## src/rtl/segment_weight_estimator.sv

```systemverilog
// Histogram monitor for the weighted random segment chooser: counts each segment
// over a window of sum(weights)*rounds samples and checks every count against its weight.
module segment_weight_estimator #(
   parameter int WIDTH   = 12,
   parameter int ROUND_W = 8,
   parameter int CNT_W   = WIDTH + 3 + ROUND_W
) (
   input  logic               in_clock,
   input  logic               in_reset,
   input  logic               in_start,
   input  logic [WIDTH:0]     in_weight0,
   input  logic [WIDTH:0]     in_weight1,
   input  logic [WIDTH:0]     in_weight2,
   input  logic [WIDTH:0]     in_weight3,
   input  logic [ROUND_W-1:0] in_rounds,
   input  logic [WIDTH:0]     in_tolerance,
   input  logic               in_valid,
   input  logic [1:0]         in_segment_number,
   output logic [CNT_W-1:0]   out_count0,
   output logic [CNT_W-1:0]   out_count1,
   output logic [CNT_W-1:0]   out_count2,
   output logic [CNT_W-1:0]   out_count3,
   output logic               out_busy,
   output logic               out_done,
   output logic               out_pass
);

   typedef enum logic [1:0] {IDLE, COLLECT, CHECK, DONE} state_t;

   state_t               state;
   state_t               state_nxt;

   logic [WIDTH:0]       w_in        [4];
   logic [WIDTH+2:0]     sum_w;
   logic [CNT_W-1:0]     total_w;
   logic [CNT_W-1:0]     expected_w  [4];

   logic [CNT_W-1:0]     total_p0;
   logic [CNT_W-1:0]     expected_p0 [4];
   logic [WIDTH:0]       tol_p0;
   logic [CNT_W-1:0]     sample_cnt;
   logic [CNT_W-1:0]     cnt         [4];
   logic                 pass_r;

   logic                 start_ok;
   logic                 accept;
   logic                 last_sample;
   logic                 check_pass;

   // Absolute difference carried one bit wider than the counts so it never wraps.
   function automatic logic [CNT_W:0] abs_diff(input logic [CNT_W-1:0] a,
                                                input logic [CNT_W-1:0] b);
      logic signed [CNT_W:0] d;
      d = $signed({1'b0, a}) - $signed({1'b0, b});
      abs_diff = (d < 0) ? $unsigned(-d) : $unsigned(d);
   endfunction

   always_comb begin
      w_in[0] = in_weight0;
      w_in[1] = in_weight1;
      w_in[2] = in_weight2;
      w_in[3] = in_weight3;
      sum_w   = (WIDTH+3)'(w_in[0]) + (WIDTH+3)'(w_in[1])
              + (WIDTH+3)'(w_in[2]) + (WIDTH+3)'(w_in[3]);
      total_w = CNT_W'(sum_w) * CNT_W'(in_rounds);
      for (int i = 0; i < 4; i++) begin
         expected_w[i] = CNT_W'(w_in[i]) * CNT_W'(in_rounds);
      end
   end

   assign start_ok    = in_start && ((state == IDLE) || (state == DONE));
   assign accept      = (state == COLLECT) && in_valid;
   assign last_sample = accept && (sample_cnt == (total_p0 - CNT_W'(1)));

   always_comb begin
      check_pass = 1'b1;
      for (int i = 0; i < 4; i++) begin
         if (abs_diff(cnt[i], expected_p0[i]) > (CNT_W+1)'(tol_p0)) begin
            check_pass = 1'b0;
         end
      end
   end

   always_ff @(posedge in_clock or negedge in_reset) begin
      if (!in_reset) begin
         state <= IDLE;
      end else begin
         state <= state_nxt;
      end
   end

   always_comb begin
      state_nxt = state;
      case (state)
         IDLE, DONE: begin
            if (start_ok) begin
               state_nxt = (total_w == '0) ? DONE : COLLECT;
            end
         end
         COLLECT: begin
            if (last_sample) begin
               state_nxt = CHECK;
            end
         end
         CHECK:   state_nxt = DONE;
         default: state_nxt = IDLE;
      endcase
   end

   always_comb begin
      out_busy = 1'b0;
      out_done = 1'b0;
      case (state)
         COLLECT, CHECK: out_busy = 1'b1;
         DONE:           out_done = 1'b1;
         default:        ;
      endcase
   end

   // Start latches the window; a zero-length window passes trivially.
   always_ff @(posedge in_clock or negedge in_reset) begin
      if (!in_reset) begin
         total_p0   <= '0;
         tol_p0     <= '0;
         sample_cnt <= '0;
         pass_r     <= 1'b0;
         for (int i = 0; i < 4; i++) begin
            expected_p0[i] <= '0;
            cnt[i]         <= '0;
         end
      end else if (start_ok) begin
         total_p0   <= total_w;
         tol_p0     <= in_tolerance;
         sample_cnt <= '0;
         pass_r     <= (total_w == '0);
         for (int i = 0; i < 4; i++) begin
            expected_p0[i] <= expected_w[i];
            cnt[i]         <= '0;
         end
      end else if (accept) begin
         sample_cnt             <= sample_cnt + CNT_W'(1);
         cnt[in_segment_number] <= cnt[in_segment_number] + CNT_W'(1);
      end else if (state == CHECK) begin
         pass_r <= check_pass;
      end
   end

   assign out_count0 = cnt[0];
   assign out_count1 = cnt[1];
   assign out_count2 = cnt[2];
   assign out_count3 = cnt[3];
   assign out_pass   = pass_r;

endmodule

```

## config.mk

```make
export PLATFORM = ihp-sg13g2
export DESIGN_NAME = segment_weight_estimator
export DESIGN_NICKNAME = d
export VERILOG_FILES = /design/src/rtl/segment_weight_estimator.sv
export SDC_FILE = /design/constraint.sdc
export NUM_CORES = 2
export LEC_CHECK = 0
export ABC_AREA = 1
export BUFFER_PORTS_ARGS = -buffer_cell sg13g2_buf_4
export CAP_MARGIN = 20
export CORE_MARGIN = 22
export CORE_UTILIZATION = 55
export DETAILED_ROUTE_END_ITERATION = 10
export GPL_TIMING_DRIVEN = 1
export MAX_ROUTING_LAYER = Metal4
export PLACE_DENSITY = 0.86
export SETUP_SLACK_MARGIN = 0.02
export SLEW_MARGIN = 20
export SYNTH_ARGS = -nofsm -noshare
export SYNTH_HDL_FRONTEND = slang
export SYNTH_SLANG_ARGS = --single-unit
```

## constraint.sdc

```tcl
create_clock -name in_clock -period 3.63 [get_ports in_clock]
set_input_delay 0.363 -clock in_clock [delete_from_list [all_inputs] [get_ports in_clock]]
set_output_delay 0.363 -clock in_clock [all_outputs]
set_load 0.02 [all_outputs]
```

## ihp-sg13g2_excerpts/config.mk

```make
# From ihp-sg13g2/config.mk (excerpt)
# A value set with ?= is a default, which the design's own settings replace.
export DONT_USE_CELLS += \
sg13g2_lgcp_1 \
sg13g2_sighold \
sg13g2_slgcp_1 \
sg13g2_dfrbp_2
export CORE_MARGIN ?= 17.5
export PLACE_DENSITY ?= 0.65
export MIN_ROUTING_LAYER    ?= Metal2
export MAX_ROUTING_LAYER    ?= Metal5
```

## ihp-sg13g2_excerpts/tech.lef

```lef
# From ihp-sg13g2/lef/sg13g2_tech.lef (excerpt)
LAYER Metal2
  TYPE ROUTING ;
  DIRECTION VERTICAL ;
  PITCH 0.48 ;
  WIDTH 0.20 ;
END Metal2
LAYER Metal3
  TYPE ROUTING ;
  DIRECTION HORIZONTAL ;
  PITCH 0.42 ;
  WIDTH 0.20 ;
END Metal3
LAYER Metal4
  TYPE ROUTING ;
  DIRECTION VERTICAL ;
  PITCH 0.48 ;
  WIDTH 0.20 ;
END Metal4
LAYER Metal5
  TYPE ROUTING ;
  DIRECTION HORIZONTAL ;
  PITCH 0.42 ;
  WIDTH 0.20 ;
END Metal5
# From ihp-sg13g2/lef/sg13g2_stdcell.lef (excerpt)
SITE CoreSite
  CLASS CORE ;
  SIZE 0.48 BY 3.78 ;
END CoreSite
```

## ihp-sg13g2_excerpts/setRC.tcl

```tcl
# From ihp-sg13g2/setRC.tcl (excerpt)
# kohm/um and pF/um, for estimates until the routed wires are extracted.
set_layer_rc -layer Metal2 -resistance 2.53519E-03 -capacitance 1.69121E-04
set_layer_rc -layer Metal3 -resistance 1.54329E-03 -capacitance 1.82832E-04
set_layer_rc -layer Metal4 -resistance 6.31424E-04 -capacitance 1.66454E-04
set_layer_rc -layer Metal5 -resistance 6.84051E-04 -capacitance 8.57431E-05
set_wire_rc -signal -resistance 2.07259E-03 -capacitance 1.73072E-04
set_wire_rc -clock -resistance 2.48603E-03 -capacitance 1.44812E-04
```

## ihp-sg13g2_excerpts/cells.lib

```liberty
/* An excerpt, not the whole library; the values are those that the flow read. Cells: for some kinds
   of gate, the type with the most instances after synthesis. Some cells of the worst setup path
   after layout are included. Delay tables are given for some arcs of that path, cut to the rows and
   columns near its slews and loads. Of an arc's conditions, only those that set its delay on the
   path are kept. Further tables are examples, with their first few index points only. Everything
   else is left out. */
/* ihp-sg13g2/lib/sg13g2_stdcell_typ_1p20V_25C.lib */
library (sg13g2_stdcell_typ_1p20V_25C) {
  delay_model : table_lookup;
  capacitive_load_unit (1,pf);
  leakage_power_unit : "1pW";
  time_unit : "1ns";
  voltage_unit : "1V";
  nom_temperature : 25;
  nom_voltage : 1.2;
  operating_conditions (sg13g2_stdcell_typ_1p20V_25C) {
    process : 1;
    temperature : 25;
    voltage : 1.2;
  }
  power_lut_template (POWER_7x7ds1) {
    variable_1 : input_transition_time;
    variable_2 : total_output_net_capacitance;
  }
  lu_table_template (TIMING_DELAY_7x7ds1) {
    variable_1 : input_net_transition;
    variable_2 : total_output_net_capacitance;
  }
  cell (sg13g2_buf_2) {
    area : 9.072;
    pin (X) {
      direction : "output";
      function : "A";
      timing () {
        related_pin : "A";
        timing_sense : positive_unate;
        timing_type : combinational;
        cell_fall (TIMING_DELAY_7x7ds1) {
          index_1 ("0.0186, 0.0966, 0.174");
          index_2 ("0.001, 0.0468");
          values ( \
            "0.0610477, 0.122568", \
            "0.0973287, 0.160149", \
            "0.121182, 0.185907" \
          );
        }
      }
    }
    pin (A) {
      direction : "input";
      capacitance : 0.00261926;
      rise_capacitance : 0.002663;
      fall_capacitance : 0.00257552;
    }
  }
  cell (sg13g2_inv_1) {
    area : 5.4432;
    cell_leakage_power : 63.0032;
    pin (Y) {
      direction : "output";
      function : "!(A)";
    }
    pin (A) {
      direction : "input";
      capacitance : 0.00286745;
      rise_capacitance : 0.0029192;
      fall_capacitance : 0.00281571;
    }
  }
  cell (sg13g2_inv_2) {
    area : 7.2576;
    pin (Y) {
      direction : "output";
      function : "!(A)";
      timing () {
        related_pin : "A";
        timing_sense : negative_unate;
        timing_type : combinational;
        cell_fall (TIMING_DELAY_7x7ds1) {
          index_1 ("0.0186, 0.0966, 0.174");
          index_2 ("0.001, 0.0468, 0.078");
          values ( \
            "0.0173028, 0.0716669, 0.106156", \
            "0.0342181, 0.117249, 0.15504", \
            "0.0429622, 0.15119, 0.195612" \
          );
        }
      }
    }
    pin (A) {
      direction : "input";
      capacitance : 0.00567488;
      rise_capacitance : 0.0057764;
      fall_capacitance : 0.00557335;
    }
  }
  cell (sg13g2_nand2_1) {
    area : 7.2576;
    cell_leakage_power : 81.2456;
    pin (Y) {
      direction : "output";
      function : "!(A*B)";
      internal_power () {
        related_pin : "B";
        rise_power (POWER_7x7ds1) {
          index_1 ("0.0186, 0.0966");
          index_2 ("0.001, 0.0234");
          values ( \
            "0.00191815, 0.00206323", \
            "0.00176814, 0.00192937" \
          );
        }
      }
    }
    pin (A) {
      direction : "input";
      capacitance : 0.00288593;
      rise_capacitance : 0.00292764;
      fall_capacitance : 0.00284422;
    }
    pin (B) {
      direction : "input";
      capacitance : 0.00297812;
      rise_capacitance : 0.00309603;
      fall_capacitance : 0.0028602;
    }
  }
  cell (sg13g2_nand2_2) {
    area : 10.8864;
    pin (Y) {
      direction : "output";
      function : "!(A*B)";
      timing () {
        related_pin : "B";
        timing_sense : negative_unate;
        timing_type : combinational;
        cell_fall (TIMING_DELAY_7x7ds1) {
          index_1 ("0.0186, 0.0966");
          index_2 ("0.001, 0.0468");
          values ( \
            "0.0335398, 0.133185", \
            "0.0573555, 0.170153" \
          );
        }
      }
    }
    pin (A) {
      direction : "input";
      capacitance : 0.00559162;
      rise_capacitance : 0.00568422;
      fall_capacitance : 0.00549903;
    }
    pin (B) {
      direction : "input";
      capacitance : 0.00571313;
      rise_capacitance : 0.00595231;
      fall_capacitance : 0.00547395;
    }
  }
  cell (sg13g2_nor2_1) {
    area : 7.2576;
    cell_leakage_power : 82.9235;
    pin (Y) {
      direction : "output";
      function : "!(A+B)";
    }
    pin (A) {
      direction : "input";
      capacitance : 0.00304068;
      rise_capacitance : 0.00301218;
      fall_capacitance : 0.00306918;
    }
    pin (B) {
      direction : "input";
      capacitance : 0.00291906;
      rise_capacitance : 0.00299277;
      fall_capacitance : 0.00284534;
    }
  }
  cell (sg13g2_nor2_2) {
    area : 10.8864;
    pin (Y) {
      direction : "output";
      function : "!(A+B)";
      timing () {
        related_pin : "B";
        timing_sense : negative_unate;
        timing_type : combinational;
        cell_rise (TIMING_DELAY_7x7ds1) {
          index_1 ("0.0186, 0.0966, 0.174");
          index_2 ("0.001, 0.0234");
          values ( \
            "0.0310609, 0.0993172", \
            "0.0515849, 0.133242", \
            "0.062146, 0.161613" \
          );
        }
      }
    }
    pin (A) {
      direction : "input";
      capacitance : 0.00580332;
      rise_capacitance : 0.0057576;
      fall_capacitance : 0.00584904;
    }
    pin (B) {
      direction : "input";
      capacitance : 0.00560432;
      rise_capacitance : 0.00575112;
      fall_capacitance : 0.00545751;
    }
  }
  cell (sg13g2_o21ai_1) {
    area : 9.072;
    pin (Y) {
      direction : "output";
      function : "!((A1+A2)*B1)";
      timing () {
        related_pin : "B1";
        timing_sense : negative_unate;
        timing_type : combinational;
        when : "(!A1 * A2)";
        cell_rise (TIMING_DELAY_7x7ds1) {
          index_1 ("0.0186, 0.0966");
          index_2 ("0.001, 0.0234");
          values ( \
            "0.0262113, 0.103863", \
            "0.049992, 0.147256" \
          );
        }
      }
    }
    pin (A1) {
      direction : "input";
      capacitance : 0.00337155;
      rise_capacitance : 0.00346418;
      fall_capacitance : 0.00327892;
    }
    pin (A2) {
      direction : "input";
      capacitance : 0.0033406;
      rise_capacitance : 0.00352754;
      fall_capacitance : 0.00315366;
    }
    pin (B1) {
      direction : "input";
      capacitance : 0.00320963;
      rise_capacitance : 0.00329962;
      fall_capacitance : 0.00311964;
    }
  }
  cell (sg13g2_xnor2_1) {
    area : 14.5152;
    cell_leakage_power : 194.767;
    pin (Y) {
      direction : "output";
      function : "!(A^B)";
    }
    pin (A) {
      direction : "input";
      capacitance : 0.00562179;
      rise_capacitance : 0.00565498;
      fall_capacitance : 0.0055886;
    }
    pin (B) {
      direction : "input";
      capacitance : 0.00508831;
      rise_capacitance : 0.00510961;
      fall_capacitance : 0.00506701;
    }
  }
}
```

-- The excerpt's cells in the synthesized netlist
- cells by type (cell ; count ; area of all instances (um^2)):
    nand2_1 ; 1310 ; 9507.5
    nor2_1 ; 749 ; 5435.9
    inv_1 ; 679 ; 3695.9
    xnor2_1 ; 546 ; 7925.3
    o21ai_1 ; 274 ; 2485.7
    nand2_2 ; 74 ; 805.6
    buf_2 ; 21 ; 190.5
    nor2_2 ; 15 ; 163.3
    inv_2 ; 7 ; 50.8
    types not in the excerpt (25) ; 2425 ; 34517.8
    total ; 6100 ; 64778.4

-- Slew, load and delay along the final worst setup path
Extracted parasitics: loads include the wires, and delays are computed at the effective capacitance, not at the whole load.
- kind: input to register
- input arrival: 0.3630 ns
- arc by arc (cell ; arc ; edges ; wire delay to the input (ns) ; input slew (ns) ; fanout ; load (pF) ; arc delay (ns)):
    buf_8 ; A -> X ; rise -> rise ; 0.0001 ; 0.0002 ; 4 ; 0.0231 ; 0.0556
    inv_1 ; A -> Y ; rise -> fall ; 0.0000 ; 0.0236 ; 1 ; 0.0034 ; 0.0269
    nand2_1 ; B -> Y ; fall -> rise ; 0.0000 ; 0.0176 ; 1 ; 0.0058 ; 0.0398
    nand3_1 ; A -> Y ; rise -> fall ; 0.0001 ; 0.0354 ; 2 ; 0.0119 ; 0.1167
    buf_2 ; A -> X ; fall -> fall ; 0.0001 ; 0.1184 ; 2 ; 0.0123 ; 0.1196
    nand2_2 ; B -> Y ; fall -> rise ; 0.0002 ; 0.0340 ; 2 ; 0.0122 ; 0.0464
    nand2_2 ; A -> Y ; rise -> fall ; 0.0002 ; 0.0469 ; 2 ; 0.0072 ; 0.0499
    nand3_1 ; B -> Y ; fall -> rise ; 0.0000 ; 0.0376 ; 3 ; 0.0142 ; 0.0759
    nand2_2 ; B -> Y ; rise -> fall ; 0.0001 ; 0.0791 ; 3 ; 0.0154 ; 0.0865
    nor2_2 ; B -> Y ; fall -> rise ; 0.0002 ; 0.0606 ; 2 ; 0.0162 ; 0.0931
    inv_2 ; A -> Y ; rise -> fall ; 0.0002 ; 0.0870 ; 2 ; 0.0089 ; 0.0458
    o21ai_1 ; B1 -> Y ; fall -> rise ; 0.0001 ; 0.0304 ; 1 ; 0.0089 ; 0.0581
    (+29 left out) ; n/a ; n/a ; n/a ; n/a ; n/a ; n/a ; n/a
    nand2_1 ; B -> Y ; rise -> fall ; 0.0000 ; 0.0435 ; 1 ; 0.0041 ; 0.0564
    nand2_1 ; A -> Y ; fall -> rise ; 0.0000 ; 0.0436 ; 2 ; 0.0088 ; 0.0541
    nand3_1 ; A -> Y ; rise -> fall ; 0.0001 ; 0.0500 ; 2 ; 0.0126 ; 0.1268
    nand2_2 ; A -> Y ; fall -> rise ; 0.0001 ; 0.1276 ; 2 ; 0.0140 ; 0.0710
    nand2_2 ; A -> Y ; rise -> fall ; 0.0002 ; 0.0558 ; 1 ; 0.0070 ; 0.0521
    xnor2_1 ; A -> Y ; fall -> fall ; 0.0001 ; 0.0386 ; 2 ; 0.0102 ; 0.1200
    nor2_2 ; B -> Y ; fall -> rise ; 0.0001 ; 0.0778 ; 1 ; 0.0085 ; 0.0730
    nand2_2 ; B -> Y ; rise -> fall ; 0.0001 ; 0.0606 ; 1 ; 0.0065 ; 0.0592
    nor2_2 ; A -> Y ; fall -> rise ; 0.0000 ; 0.0501 ; 2 ; 0.0124 ; 0.0842
    nor2b_2 ; B_N -> Y ; rise -> rise ; 0.0002 ; 0.0713 ; 1 ; 0.0045 ; 0.1145
    nor2b_1 ; A -> Y ; rise -> fall ; 0.0000 ; 0.0486 ; 1 ; 0.0062 ; 0.0441
    nor2_2 ; B -> Y ; fall -> rise ; 0.0000 ; 0.0326 ; 1 ; 0.0032 ; 0.0418
- arrival time: 4.4828 ns
- data required time: 3.7735 ns
- slack: -0.7094 ns

==> qor.txt <==
Final Cycle Share: 119.5%
Worst-path clk slew: 30 ps
Initial antenna violation count: 0
Clock Tree Root: buf_16
Unrepaired setup endpoints after global routing: yes
Hold Slack: 267.6 ps
Syn Inst Count: 6100
DP Worst Slack: -852.8 ps
Max Clock Skew: 9.596 ps
Register area share after synthesis: 18.00%
Max-fanout violation count: 0
Setup_tns: -5565 ps
Via-to-Cell Ratio: 5.863
Tap cells: 0
DP Area: 0.07564 mm^2
Setup Viol. Count Final: 13
Status: complete, but fails checks
H-tree Lvls: 3
Max Cap Viol: 0
Synth top cells by count: 1310 x nand2_1, 749 x nor2_1, 679 x inv_1
First-pass GRT wire length: 263.9 mm
Top cells by area, synth: dfrbpq_1 18%, nand2_1 15%, xnor2_1 12%, xor2_1 9.8%, nor2_1 8.4%
TritonCTS clock tree: built
CP startpoint: in_weight1[2]
DRT antenna net count: 0
Yosys warning total: 1
Post-Layout Cell Count: 7608
Cell Rows: 90
Crit path buffers/inverters: 10
Count leader, synth: nand2_1
P&R area growth vs syn: 23.10%
Rel. slew slack: 78.42%
Max VDD drop: 32.23 mV
Yosys top cell by area: dfrbpq_1
Failing checks: negative setup slack
Worst r2r src: expected_p0[24]
Peak Freq: 0.2304 GHz
Slowest stage cell, crit path: o21ai_1
Post-layout net count: 7686
Num CTS Buffers: 39
Largest net degree at the start of global routing: 9
R2R Path End: out_pass
Final Hold Vio Count: 0
Reg2reg setup slack: -530 ps
Drt wl/cell: 23.00 um
Tightest Hold Check Type: in -> reg
Longest Clk Path Bufs: 3
Cell count along the critical path: 53
Final Routed Wirelength: 175.0 mm
Residual DRC: 0
PwrDens: 367.0 mW/mm^2
GR Overflow Total: 0
# IOs: 174
Yosys top cell area share: 18.00%
Pleak: 2852 nW
IO buf count: 173
#FFs+latches synth: 238
DP HPWL: 142.9 mm
Hold-fix buffer count after cts: 0
Crit path setup slack, layout: -709.4 ps
Synthesized area per cell: 10.62 um^2
Share of cells above drive strength 1: 8.530%
Final min period: 4339 ps
Cell family with most CP delay: simple AND/OR/NAND/NOR gates
Crit Path Category: in -> reg
Critical Path End: out_pass
Vias in the first global route: 40350
HP Start: in_tolerance[9]
Sink Count: 238
Routed via count: 44610
Synthesized cell area: 0.06478 mm^2
Critical path data required time: 3770 ps
Slew Viols, Final: 0
CP Max Fanout: 4
R2R depth: 45
GPL Wtd Cong: 0.6657
Core Area: 0.1166 mm^2
Clk Latency, worst-skew pair: 270 ps
Startpoint types: input port
Worst EP arrival: 4480 ps
Tot GR Track Use: 19.98%
Syn nets: 6179
Drt pass-1 iters: 5
Ant diodes: 0
Most used cell, CP: nand2_2
Crit path capture type: register
Die width: 387.2 um
Die H: 387.2 um
Unique cell type count in the Yosys netlist: 34
Drt first-iter violations: 3734
Ys flop type: dfrbpq_1
Worst-margin pin slew: 541.0 ps
Die area: 0.1499 mm^2
Crit-path max cell delay: 180 ps
Starting Density: 55.56%
Design area: 0.07975 mm^2
Placed cells: 7418
-- what timing repair did --
item / 4_1_cts / 5_1_grt
cloned: 0 / 0
resized for setup: 104 / 172
hold endpoints to repair: 0 / 0
endpoints found under the setup margin: 24 / 59
setup buffers: 72 / 90
pin swaps: 97 / 167
-- stage by stage --
step	total power, mW	util [%]
floorplan	17.99	-
global placement	23.75	64.87
detailed placement	24.66	64.87
CTS	27.97	67.30
global route	31.45	68.40
finish	29.27	68.40
-- power breakdown --
part	switching, mW	internal (mW)	total [mW]
clock network	0.824	1.64	2.47
registers	0.456	4.62	5.08
logic	12.3	9.45	21.7
-- layout by cell type, fill, tap and decap left out, types with 154 or more instances in the layout --
cell	n
buf_1	1446
nand2_2	154
o21ai_1	274
dfrbpq_1	238
nand3_1	274
nor2_1	695
buf_4	192
xnor2_1	546
nand2b_1	208
xor2_1	436
inv_1	665
nand2_1	1230
a21oi_1	384
nor2b_1	197
-- worst min-delay path: stages --
cell	delay [ps]
buf_4	60
nand2_1	40
o21ai_1	40
-- cells by family after synthesis --
kind of cell	count (synthesis)	synth area share, %
xor+xnor	982	22.00
simple gates	3044	37.37
buf+inv	974	9.669
flops	238	18.00
compound gates	854	12.74
mux	8	0.2241
-- area by class of cell --
| type | instances | area, um^2 |
|---|---|---|
| fillers | 5723 | 36850 |
| repair buffers | 1754 | 14850 |
| inverters | 686 | 3790 |
| multi-input cells | 4888 | 47580 |
| clock inverters | 1 | 7.258 |
| clock buffers | 41 | 1860 |
| flip-flops and latches | 238 | 11660 |
-- flip-flops by register name, summed over array words and instances, names as in the netlist --
name,count
expected_p0,84
out_count0,23
out_count1,23
out_count2,23
out_count3,23
out_pass,1
sample_cnt,23
state,2
tol_p0,13
total_p0,23
-- worst min path at each step --
stage,end,cells after the start
finish,tol_p0[9],3
global route,tol_p0[10],3
CTS,tol_p0[9],3
detailed placement,expected_p0[64],2
global placement,expected_p0[35],2
floorplan,expected_p0[18],2
-- routing by layer --
layer   global-route usage, %  routed length, um  vias up
Metal5                      -                  0        -
Metal2                  36.42              82860    19510
Metal1                      -                  -    22120
Metal4                  1.692              21730        0
Metal3                  21.45              70430     2971
Note: power is estimated with default switching activity, not from simulation.
